File: config.mk
export PLATFORM = ihp-sg13g2
export DESIGN_NAME = fetch_buffer
export DESIGN_NICKNAME = d
export VERILOG_FILES = /design/src/rtl/fetch_buffer_pkg.sv /design/src/rtl/fetch_buffer.sv
export SDC_FILE = /design/constraint.sdc
export NUM_CORES = 1
export LEC_CHECK = 0
export ABC_CLOCK_PERIOD_IN_PS = 1510
export BUFFER_PORTS_ARGS = -buffer_cell sg13g2_buf_2
export CORE_MARGIN = 20
export CORE_UTILIZATION = 40
export DETAILED_ROUTE_END_ITERATION = 8
export PLACE_DENSITY = 0.58
export REMOVE_ABC_BUFFERS = 1
export SYNTH_ARGS = -nofsm -noshare
export SYNTH_HDL_FRONTEND = slang
export SYNTH_SLANG_ARGS = --single-unit
File: constraint.sdc
create_clock -name clk -period 1.51 [get_ports clk]
set_input_delay 0.0755 -clock clk [delete_from_list [all_inputs] [get_ports clk]]
set_output_delay 0.0755 -clock clk [all_outputs]
set_load 0.01 [all_outputs]
File: src/rtl/fetch_buffer_pkg.sv
// Shared types and constants for the fetch-to-decode instruction buffer.
// A buffered entry is a fetched PC together with the instruction word read at it.
package fetch_buffer_pkg;

  localparam int FETCH_BUF_DEPTH = 4;

  typedef struct packed {
    logic [63:0] pc;
    logic [31:0] instr;
  } fetch_entry_t;

endpackage : fetch_buffer_pkg

File: src/rtl/fetch_buffer.sv
// Decouples instruction fetch from decode with a small FIFO of {pc, instr} entries.
// A fetch redirect (flush) empties the buffer and drops whatever is presented in that cycle.
module fetch_buffer
  import fetch_buffer_pkg::*;
#(
  parameter int DEPTH = FETCH_BUF_DEPTH
) (
  input  logic                       clk,
  input  logic                       reset,
  input  logic                       flush,
  input  logic                       valid_F,
  input  logic [63:0]                pc_F,
  input  logic [31:0]                instr_F,
  output logic                       ready_F,
  output logic                       valid_D,
  output logic [63:0]                pc_D,
  output logic [31:0]                instr_D,
  input  logic                       ready_D,
  output logic [$clog2(DEPTH+1)-1:0] count
);

  localparam int PTR_W = $clog2(DEPTH);
  localparam int CNT_W = $clog2(DEPTH + 1);

  fetch_entry_t             mem_q [DEPTH];
  fetch_entry_t             mem_d [DEPTH];
  logic         [PTR_W-1:0] wr_ptr_q, wr_ptr_d;
  logic         [PTR_W-1:0] rd_ptr_q, rd_ptr_d;
  logic         [CNT_W-1:0] count_q, count_d;
  logic                     push_s;
  logic                     pop_s;
  fetch_entry_t             head_s;

  // Handshakes are qualified only by registered state, so ready_F never depends on ready_D.
  always_comb begin
    ready_F = (count_q < CNT_W'(DEPTH)) && !reset;
    valid_D = (count_q != CNT_W'(0));
    push_s  = valid_F && ready_F && !flush && !reset;
    pop_s   = valid_D && ready_D && !flush && !reset;
    head_s  = mem_q[rd_ptr_q];
    if (valid_D) begin
      pc_D    = head_s.pc;
      instr_D = head_s.instr;
    end else begin
      pc_D    = 64'd0;
      instr_D = 32'd0;
    end
    count = count_q;
  end

  // Next-state for storage, pointers and occupancy; pointers wrap naturally as DEPTH is a power of 2.
  always_comb begin
    mem_d    = mem_q;
    wr_ptr_d = wr_ptr_q;
    rd_ptr_d = rd_ptr_q;
    count_d  = count_q;
    if (push_s) begin
      mem_d[wr_ptr_q] = '{pc: pc_F, instr: instr_F};
      wr_ptr_d        = wr_ptr_q + PTR_W'(1);
    end else begin
      wr_ptr_d = wr_ptr_q;
    end
    if (pop_s) begin
      rd_ptr_d = rd_ptr_q + PTR_W'(1);
    end else begin
      rd_ptr_d = rd_ptr_q;
    end
    case ({push_s, pop_s})
      2'b10:   count_d = count_q + CNT_W'(1);
      2'b01:   count_d = count_q - CNT_W'(1);
      default: count_d = count_q;
    endcase
    if (flush) begin
      wr_ptr_d = '0;
      rd_ptr_d = '0;
      count_d  = '0;
    end else begin
      count_d = count_d;
    end
  end

  // Control state register; reset wins over everything else.
  always_ff @(posedge clk) begin
    if (reset) begin
      wr_ptr_q <= '0;
      rd_ptr_q <= '0;
      count_q  <= '0;
    end else begin
      wr_ptr_q <= wr_ptr_d;
      rd_ptr_q <= rd_ptr_d;
      count_q  <= count_d;
    end
  end

  // Entry storage is not reset: its contents are never visible while the buffer is empty.
  always_ff @(posedge clk) begin
    mem_q <= mem_d;
  end

endmodule : fetch_buffer

==> summary.txt, run 1 <==
Timing
  – Pins over their fanout limit: 0
  – Hold Violations, Final: 0
  – Final worst path period need: roughly 1400 ps
  – Rel. slew slack: 87.02%
  – Final setup fails: 0
  – Tcrit/Tclk final: 91.43%
  – Max Slew Vio Count: 0
  – Final WS setup: around 130 ps
  – Clk_skew: 4.705 ps
  – Fmax: roughly 720 MHz
  – Setup_tns: 0 ps
  – Worst Max-Slew Pin Slew: about 330 ps

Outcome
  – Status: finished, final reports clean

Critical path
  – Startpoint Class: register
  – R2R Path End: mem_q[118]
  – Worst r2r path cells: 6
  – Max incr delay on CP: slightly below 300 ps
  – CP endpoint kind: primary output
  – CP required: 1430 ps
  – Critical Setup Path Class: register to primary output
  – R2R Setup Slk: between 150 and 200 ps
  – Slowest-stage cell, CP: mux4_1
  – CP Max Fanout: 8
  – CP arrival: about 1300 ps
  – Cell breakdown of the critical path: buf_8 -> buf_4 -> mux4_1 -> and2_1 -> buf_2
  – Setup crit start: rd_ptr_q[0]
  – Reg2reg start: wr_ptr_q[1]
  – Worst setup path endpoint: pc_D[2]

Drt
  – Wire length on Metal3: between 20,000 and 30,000 um
  – Drt pass-1 iters: 4
  – Initial DRC count: 242
  – WL per Instance: roughly 31 um
  – Uppermost layer routed: Metal4
  – ANT nets after route: 0
  – Metal4 wire length: between 200 and 300 um
  – Via count: 10,294
  – Via density: 5.426
  – Metal2 WL: 31,380 um
  – Post-Route WL: a little under 60,000 um
  – Drc violations: 0

Logic synthesis
  – Most frequent cell after synthesis: dfrbpq_1
  – Post-Syn Area per Cell: slightly below 30 sq um
  – Synthesized flop and latch total: slightly below 400
  – Most used DFF post-synth: dfrbpq_1
  – Netlist cell types: 30
  – Seq/Total Area, Yosys: 58.98%
  – Yosys top cell by area: dfrbpq_1
  – Synth top area share: about three fifths
  – Ys Warns: 1
  – Synth top cells by count: dfrbpq_1, mux2_1, and2_1, mux4_1, buf_4
  – Netlist Area Pre-Place: approximately 0.032 sq mm
  – Syn Inst Count: approximately 1,100
  – Top post-synthesis cells by area: dfrbpq_1, mux2_1, mux4_1

Die
  – Initial Util: about two fifths
  – Row count: 74
  – Die height: around 320 um
  – Io pins: slightly above 200
  – Die width: about 320 um
  – Die area: roughly 0.11 sq mm
  – N_taps: 0
  – Core Region: around 0.080 sq mm

Place
  – Place WS: ~160 ps
  – HPWL after DPL: between 40,000 and 50,000 um
  – Buffers added on ports: around 200
  – GPL Wtd Cong: approximately 0.53
  – Placed insts: around 1,700

Clock tree
  – TritonCTS clock tree: built
  – CTS max path bufs: 3
  – Root Driver: buf_16
  – H-tree depth: 3
  – # Post-CTS Setup Buffers: 0
  – Clock slew at reported path FFs: 30 ps
  – Total CTS buffers: between 50 and 60
  – Worst-Skew Late Latency: just under 300 ps
  – Clock sink total: between 300 and 400

Layout
  – Area growth from synthesis to layout: 28.59%
  – Fin nets: approximately 2,000
  – Share of cells above drive strength 1: between 10% and 20%
  – Ant. Diodes: 0
  – Non-filler cells in the finished layout: between 1,500 and 2,000

Global route
  – Antenna violations before repair: 0
  – Vias in the first global route: 12,124
  – Total track usage: around 7.4%
  – Largest net degree at the start of global routing: 9
  – Global-route wire length before repair: ~91,000 um
  – GR Overflow Total: 0

Pwr
  – Leakage: roughly 2700 nW
  – Pwr Density: roughly 670 mW/mm^2
  – Total Power: between 20 and 30 mW
  – VDD IR max: around 12,000 uV

Worst hold path
  – Min-Delay Startpoint: pc_F[55]
  – Hold crit path type: primary input to register

Flow run
  – Max Cap Violations: 0
-- through the flow --
step	hold WS, ps	utilization, %	instance area, sq um
after floorplan	186.3	-	33900
after detailed placement	294.4	46.64	37140
after global placement	295.5	46.64	37140
final	55.63	52.45	41760
after CTS	13.87	52.32	41660
after global routing	15.35	52.45	41760
-- how the worst min path moves through the flow --
stage                       to  slack [ps]  cells after the start
detailed placement   mem_q[91]         290                      2
floorplan              ready_F         190                      1
finish              mem_q[183]          60                      2
global placement     mem_q[33]         300                      2
global route         mem_q[87]          20                      2
CTS                 mem_q[279]          10                      2
-- state kept, by name, indices dropped and copies added, names as in the netlist --
register and count:
rd_ptr_q 2, mem_q 384, count 3, wr_ptr_q 2
-- area by class of cell --
type / instances / area, sq um
Clock buffer: 65 / 2948
Sequential cell: 391 / 19150
Inverter: 2 / 10.89
Multi-Input combinational cell: 615 / 11900
Fill cell: 4115 / 37860
Tie cell: 391 / 2838
Timing Repair Buffer: 432 / 4908
Clock inverter: 1 / 5.443
-- repair_timing --
item                                    4_1_cts  5_1_grt
endpoints found under the setup margin       29       75
resized for setup                             5       21
hold buffers                                 95        0
hold endpoints to repair                    376        0
-- power by group --
part / switching, mW / internal, mW
Sequential: 0.442 / 15.7
Combinational: 0.786 / 1.47
Clock: 3.14 / 6.25
-- worst max-delay path, delay by kind of cell (launching register included) --
family,cells,cell delay [ps]
simple gates,1,140
buf+inv,3,370
flops,1,210
mux,1,290
-- metal layers --
layer   GRT usage (%)  up-vias
Metal1              -     5642
Metal5              0        -
Metal4              0        0
Metal3          12.77       22
Metal2          17.30     4630
-- kinds of logic after synthesis --
logic type / count (synthesis) / synth area share (%)
buf+inv: 83 / 4.363
xor+xnor: 6 / 0.2682
compound gates: 7 / 0.2177
simple gates: 122 / 3.430
other cells: 1 / 0.02235
mux: 480 / 32.72
flops: 391 / 58.98
-- cells in the final DEF (no fill, tap or decap), types with 2 or more instances in the layout --
cell	count
nor2b_1	4
xor2_1	3
buf_2	241
a22oi_1	2
buf_8	17
dfrbpq_1	391
nor2_1	7
tiehi	391
inv_1	3
mux4_1	96
xnor2_1	3
nand2_1	3
o21ai_1	2
nand4_1	2
mux2_1	384
or4_1	2
buf_1	52
buf_4	27
and2_1	96
dlygate4sd3_1	95
a21oi_1	2
buf_16	65
No activity file was read; power rests on OpenSTA's default activity.
==> run 2, diff against run 1 <==
- ABC_CLOCK_PERIOD_IN_PS: 1510 -> 1700
- clock period: 1.51 -> 1.7 ns (I/O delays scaled with it)
==> summary.txt, run 2 (synthesized netlist as in run 1, its figures left out) <==
Outcome
  – Status: finished, final reports clean (unchanged)

Critical path
  – Reg2reg start: wr_ptr_q[1] (unchanged)
  – R2R Path End: mem_q[102] (was mem_q[118])
  – Worst r2r path cells: 6 (unchanged)
  – Startpoint Class: register (unchanged)
  – CP required: 1620 ps (was 1430 ps)
  – CP endpoint kind: primary output (unchanged)
  – Cell breakdown of the critical path: buf_4 -> buf_1 -> mux4_1 -> and2_1 -> buf_2 (was buf_8 -> buf_4 -> mux4_1 -> and2_1 -> buf_2)
  – R2R Setup Slk: 310 ps (was 190 ps)
  – Slowest-stage cell, CP: mux4_1 (unchanged)
  – Buf/Inv on CP: 3 (unchanged)
  – Largest delay share family, worst path: buffers and inverters (unchanged)
  – Critical Setup Path Class: register to primary output (unchanged)
  – Max incr delay on CP: 340 ps (was 290 ps)
  – CP Max Fanout: 7 (was 8)
  – CP arrival: 1450 ps (was 1310 ps)

Worst hold path
  – Min-Delay Startpoint: ready_D (was pc_F[55])
  – Hold Crit Endpoint: rd_ptr_q[1] (was mem_q[183])
  – Hold depth: 4 (was 2)
  – Hold crit path type: primary input to register (unchanged)

Timing
  – Max Slew Vio Count: 0 (unchanged)
  – Tcrit/Tclk final: about 90%
  – Final worst path period need: roughly 1500 ps
  – Hold_ws: 98.02 ps (was 55.63 ps)
  – Hold Violations, Final: 0 (unchanged)
  – Final WS setup: 164.8 ps (was 129.4 ps)
  – RSZ-0062 raised after global routing: no
  – Worst Max-Slew Pin Slew: 304.5 ps (was 325.6 ps)
  – Pins over their fanout limit: 0 (unchanged)
  – Final setup fails: 0 (unchanged)
  – Fmax: between 600 and 700 MHz
  – Rel. slew slack: 87.85% (was 87.02%)
  – Clk_skew: 3.194 ps (was 4.705 ps)

Pwr
  – Flop pwr share: 58.1% (about the same)
  – Gate power share: 8.0% (was 8.1%)
  – Leakage: 2698 nW (was 2702 nW)
  – Clock share of power: 33.8% (about the same)
  – Internal: 20.82 mW (was 23.45 mW)
  – Pwr Density: 593.8 mW/mm^2 (was 666.2 mW/mm^2)
  – VDD IR max: 10,260 uV (was 11,980 uV)
  – Sw Share: 15.64% (was 15.70%)
  – NetSw: 3.862 mW (was 4.368 mW)

Flow run
  – Max Cap Violations: 0 (unchanged)

Place
  – Buffers added on ports: 201 (unchanged)
  – HPWL after DPL: 44,920 um (was 45,550 um)
  – Place WS: 289.1 ps (was 156.5 ps)
  – GPL Wtd Cong: 0.5364 (was 0.5329)
  – Placed insts: 1,739 (was 1,736)

Clock tree
  – Total CTS buffers: 58 (unchanged)
  – CTS max path bufs: 3 (unchanged)
  – Root Driver: buf_16 (unchanged)
  – Worst-Skew Late Latency: 290 ps (about the same)
  – TritonCTS clock tree: built (unchanged)
  – Clock slew at reported path FFs: 20 ps (was 30 ps)
  – H-tree depth: 3 (unchanged)
  – Clock sink total: 391 (unchanged)

Global route
  – Antenna violations before repair: 0 (unchanged)
  – GR Overflow Total: 0 (unchanged)
  – Total track usage: 7.234% (was 7.417%)
  – Largest net degree at the start of global routing: 9 (unchanged)
  – Global-route wire length before repair: 88,820 um (was 91,210 um)
  – Vias in the first global route: 11,809 (was 12,124)

Layout
  – Area growth from synthesis to layout: 28.02% (was 28.59%)
  – Fillers: 4,151 (was 4,115)
  – Area occupied by multi-input gates: 0.01190 sq mm (about the same)
  – Final Util: 52.22% (was 52.45%)
  – Fin nets: 1,996 (was 1,992)
  – Max reg flops: 384 (unchanged)
  – Largest Register: mem_q (unchanged)
  – Ant. Diodes: 0 (unchanged)
  – Share of cells above drive strength 1: 16.83% (was 18.61%)
  – Non-filler cells in the finished layout: 1,901 (was 1,897)
  – FF/Latch Area: 0.01915 sq mm (unchanged)
  – Leading cell types in the layout, fill and taps excluded: dfrbpq_1, tiehi, mux2_1 (unchanged)

Drt
  – Initial DRC count: 296 (was 242)
  – Drc violations: 0 (unchanged)
  – ANT nets after route: 0 (unchanged)
  – Via count: 10,191 (was 10,294)
  – WL per Instance: 31.00 um (was 31.41 um)
  – Post-Route WL: 58,940 um (was 59,580 um)
  – Via density: 5.361 (was 5.426)
  – Drt pass-1 iters: 4 (unchanged)

Die
  – Initial Util: 40.79% (unchanged)
  – Die width: 324.9 um (unchanged)
  – Die area: 0.1056 sq mm (unchanged)
  – Io pins: 202 (unchanged)
  – Core Region: 0.07962 sq mm (unchanged)
  – Die height: 324.9 um (unchanged)
  – N_taps: 0 (unchanged)
  – Row count: 74 (unchanged)
## run 2: cell type report
class                           instances  area share, %
Clock inverter                          1        0.01309
Inverter                                2        0.02618
Tie cell                              391          6.825
Timing Repair Buffer                  436          11.36
Multi-Input combinational cell        615          28.62
Sequential cell                       391          46.07
Clock buffer                           65          7.091
## run 2: worst max path at each step
stage / start / to / slack, ps / cells past startpoint
final: rd_ptr_q[0] / pc_D[37] / 160 / 5
after global routing: rd_ptr_q[0] / pc_D[37] / 10 / 5
after CTS: count[2] / pc_D[38] / 20 / 7
after detailed placement: wr_ptr_q[1] / mem_q[75] / 290 / 5
after global placement: wr_ptr_q[1] / mem_q[75] / 290 / 5
after floorplan: count[2] / mem_q[0] / -3180 / 3
## run 2: through the flow
step,power (mW),TNS (ps),instance area (sq um)
after CTS,24.84,0,41580
after global placement,16.28,0,37050
final,24.69,0,41580
after detailed placement,16.32,0,37050
after global routing,25.40,0,41580
after floorplan,15.75,-911410,33900
## run 2: layer usage
| metal | up-vias | track usage [%] | wire length (um) |
|---|---|---|---|
| Metal1 | 5650 | - | - |
| Metal2 | 4531 | 17.20 | 31800 |
| Metal3 | 10 | 12.20 | 27050 |
| Metal4 | 0 | 0 | 84 |
| Metal5 | - | 0 | 0 |
## run 2: repair_timing
action,4_1_cts,5_1_grt
hold buffers,96,0
setup endpoints to repair,0,43
hold endpoints to repair,380,0
gates resized for setup,0,1
setup buffers,0,0
## run 2: worst register-to-register path, stage by stage (launching register included)
cell and delay [ps]:
dfrbpq_1 210, nor2b_2 130, nand4_1 210, buf_1 180, buf_4 150, buf_1 210
mux2_1 190
## run 2: power groups by stage
stage | clock [mW] | combinational, mW | sequential, mW
global route | 8.77 | 2.18 | 14.4
finish | 8.35 | 1.99 | 14.4
CTS | 8.46 | 2.02 | 14.4
floorplan | 0 | 1.42 | 14.3
detailed placement | 0 | 1.85 | 14.5
global placement | 0 | 1.84 | 14.4
==> run 3, diff against run 2 <==
- BUFFER_PORTS_ARGS: -buffer_cell sg13g2_buf_2 -> unset
- DONT_BUFFER_PORTS: unset -> 1
- PLACE_DENSITY: 0.58 -> 0.56
==> summary.txt, run 3 (synthesized netlist as in run 1, its figures left out) <==
Global route
  – Antenna violations before repair: 0 (unchanged)
  – Vias in the first global route: 11,088 (was 11,809)
  – Total track usage: 6.998% (was 7.234%)
  – Global-route wire length before repair: 85,500 um (was 88,820 um)
  – GR Overflow Total: 0 (unchanged)
  – Largest net degree at the start of global routing: 9 (unchanged)

Timing
  – Final worst path period need: 1498 ps (was 1535 ps)
  – Worst Max-Slew Pin Slew: 351.1 ps (was 304.5 ps)
  – Clk_skew: 4.004 ps (was 3.194 ps)
  – Rel. slew slack: 86.00% (was 87.85%)
  – Final setup fails: 0 (unchanged)
  – Max Slew Vio Count: 0 (unchanged)
  – Pins over their fanout limit: 0 (unchanged)
  – Tcrit/Tclk final: 88.12% (was 90.31%)
  – Hold Violations, Final: 0 (unchanged)
  – Fmax: 667.6 MHz (was 651.4 MHz)
  – RSZ-0062 raised after global routing: no (unchanged)

Clock tree
  – H-tree depth: 3 (unchanged)
  – CTS max path bufs: 3 (unchanged)
  – Total CTS buffers: 58 (unchanged)
  – TritonCTS clock tree: built (unchanged)
  – Clock sink total: 391 (unchanged)
  – Worst-Skew Late Latency: 290 ps (about the same)
  – Root Driver: buf_16 (unchanged)
  – # Post-CTS Setup Buffers: 0 (unchanged)
  – Clock slew at reported path FFs: 20 ps (about the same)

Die
  – Die width: 324.9 um (unchanged)
  – Io pins: 202 (unchanged)
  – Die height: 324.9 um (unchanged)
  – N_taps: 0 (unchanged)
  – Row count: 74 (unchanged)
  – Die area: 0.1056 sq mm (unchanged)
  – Core Region: 0.07962 sq mm (unchanged)
  – Initial Util: 40.79% (unchanged)

Place
  – GPL Wtd Cong: 0.5249 (was 0.5364)
  – Post-DP Area: 0.03512 sq mm (was 0.03705 sq mm)
  – Buffers added on ports: 0 (was 201)
  – HPWL after DPL: 42,720 um (was 44,920 um)

Drt
  – Drc violations: 0 (unchanged)
  – ANT nets after route: 0 (unchanged)
  – Initial DRC count: 290 (was 296)
  – Via count: 9,525 (was 10,191)
  – Drt pass-1 iters: 4 (unchanged)
  – Via density: 5.600 (was 5.361)
  – WL per Instance: 33.12 um (was 31.00 um)
  – Post-Route WL: 56,340 um (was 58,940 um)

Critical path
  – CP arrival: 1410 ps (was 1450 ps)
  – CP dominant cell by count: buf_1
  – Slowest-stage cell, CP: dfrbpq_1 (was mux4_1)
  – Largest delay share family, worst path: buffers and inverters (unchanged)
  – CP Max Fanout: 8 (was 7)
  – Max incr delay on CP: 360 ps (was 340 ps)
  – Cell breakdown of the critical path: buf_1 -> buf_1 -> mux4_1 -> and2_1 (was buf_4 -> buf_1 -> mux4_1 -> and2_1 -> buf_2)
  – Startpoint Class: register (unchanged)
  – CP endpoint kind: primary output (unchanged)
  – CP required: 1620 ps (about the same)
  – Critical Setup Path Class: register to primary output (unchanged)
  – Buf/Inv on CP: 2 (was 3)

Flow run
  – Max Cap Violations: 0 (unchanged)

Layout
  – Final instance area: 0.03973 sq mm (was 0.04158 sq mm)
  – Commonest non-fill, non-tap cell in the layout: tiehi
  – Ant. Diodes: 0 (unchanged)
  – Fillers: 4,205 (was 4,151)
  – Largest Register: mem_q (unchanged)
  – Max reg flops: 384 (unchanged)
  – Leading cell types in the layout, fill and taps excluded: tiehi, dfrbpq_1, mux2_1 (was dfrbpq_1, tiehi, mux2_1)
  – Fin nets: 1,796 (was 1,996)
  – Final Util: 49.90% (was 52.22%)
  – Area growth from synthesis to layout: 22.33% (was 28.02%)
  – Share of cells above drive strength 1: 6.702% (was 16.83%)

Pwr
  – Pwr Density: 616.1 mW/mm^2 (was 593.8 mW/mm^2)
  – VDD IR max: 6580 uV (was 10,260 uV)
  – Leakage: 2792 nW (was 2698 nW)

Outcome
  – Status: finished, final reports clean (unchanged)

Worst hold path
  – Hold crit path type: primary input to register (unchanged)
run 3: cell count changes in the layout (fill, tap and decap cells not counted):
| cell | previous run | this run |
|---|---|---|
| or3_1 | 0 | 1 |
| dfrbpq_1 | 391 | 390 |
| or3_2 | 1 | 0 |
| dfrbpq_2 | 0 | 1 |
| dlygate4sd3_1 | 96 | 101 |
| buf_4 | 13 | 11 |
| buf_1 | 89 | 90 |
| buf_2 | 227 | 27 |
| buf_8 | 11 | 7 |
run 3: through the flow:
stage	hold WS [ps]	TNS (ps)	instances	setup WS [ps]	power [mW]
after detailed placement	214.6	0	1534	335.7	16.05
after CTS	41.38	0	1701	19.73	24.62
after global routing	62.40	0	1701	4.995	25.17
after floorplan	205.3	-911410	1399	-3181	15.75
final	98.82	0	1701	202.0	24.47
after global placement	218.1	0	1534	364.7	16.02
run 3: worst register-to-register path: cells and delay by family (launching register included):
kind | cells | stage delay, ps
XOR/XNOR | 1 | 120
buffers and inverters | 3 | 640
flip-flops | 1 | 210
AND/OR/NAND/NOR | 3 | 330
run 3: layout make-up:
class / instances / area (sq um) / area share [%]
flip-flops and latches: 391 / 19160 / 48.22
multi-input cells: 615 / 11900 / 29.95
clock buffers: 65 / 2948 / 7.421
repair buffers: 236 / 2872 / 7.230
tie cells: 391 / 2838 / 7.143
inverters: 2 / 10.89 / 0.02740
clock inverters: 1 / 5.443 / 0.01370
run 3: worst paths after layout:
path | start | endpoint | slack, ps | depth (start not counted)
worst min-delay path | ready_D | count[2] | 100 | 4
worst max-delay path | rd_ptr_q[1] | instr_D[6] | 200 | 4
worst min register to register | mem_q[264] | mem_q[264] | 310 | 1
worst max register to register | count[2] | rd_ptr_q[1] | 290 | 7
run 3: layer usage:
metal   wire, um  track usage, %
Metal2     30050           16.68
Metal3     26240           11.77
Metal4        58               0
Metal5         0               0
run 3: power breakdown:
group          internal, mW  switching, mW
clock                  5.55           2.78
combinational          1.17          0.621
sequential             14.0          0.380
total                  20.7           3.78
run 3: timing repair:
action,in CTS,in global routing
hold buffers,101,0
endpoints found under the hold margin,391,0
endpoints found under the setup margin,0,25
gates resized for setup,0,4
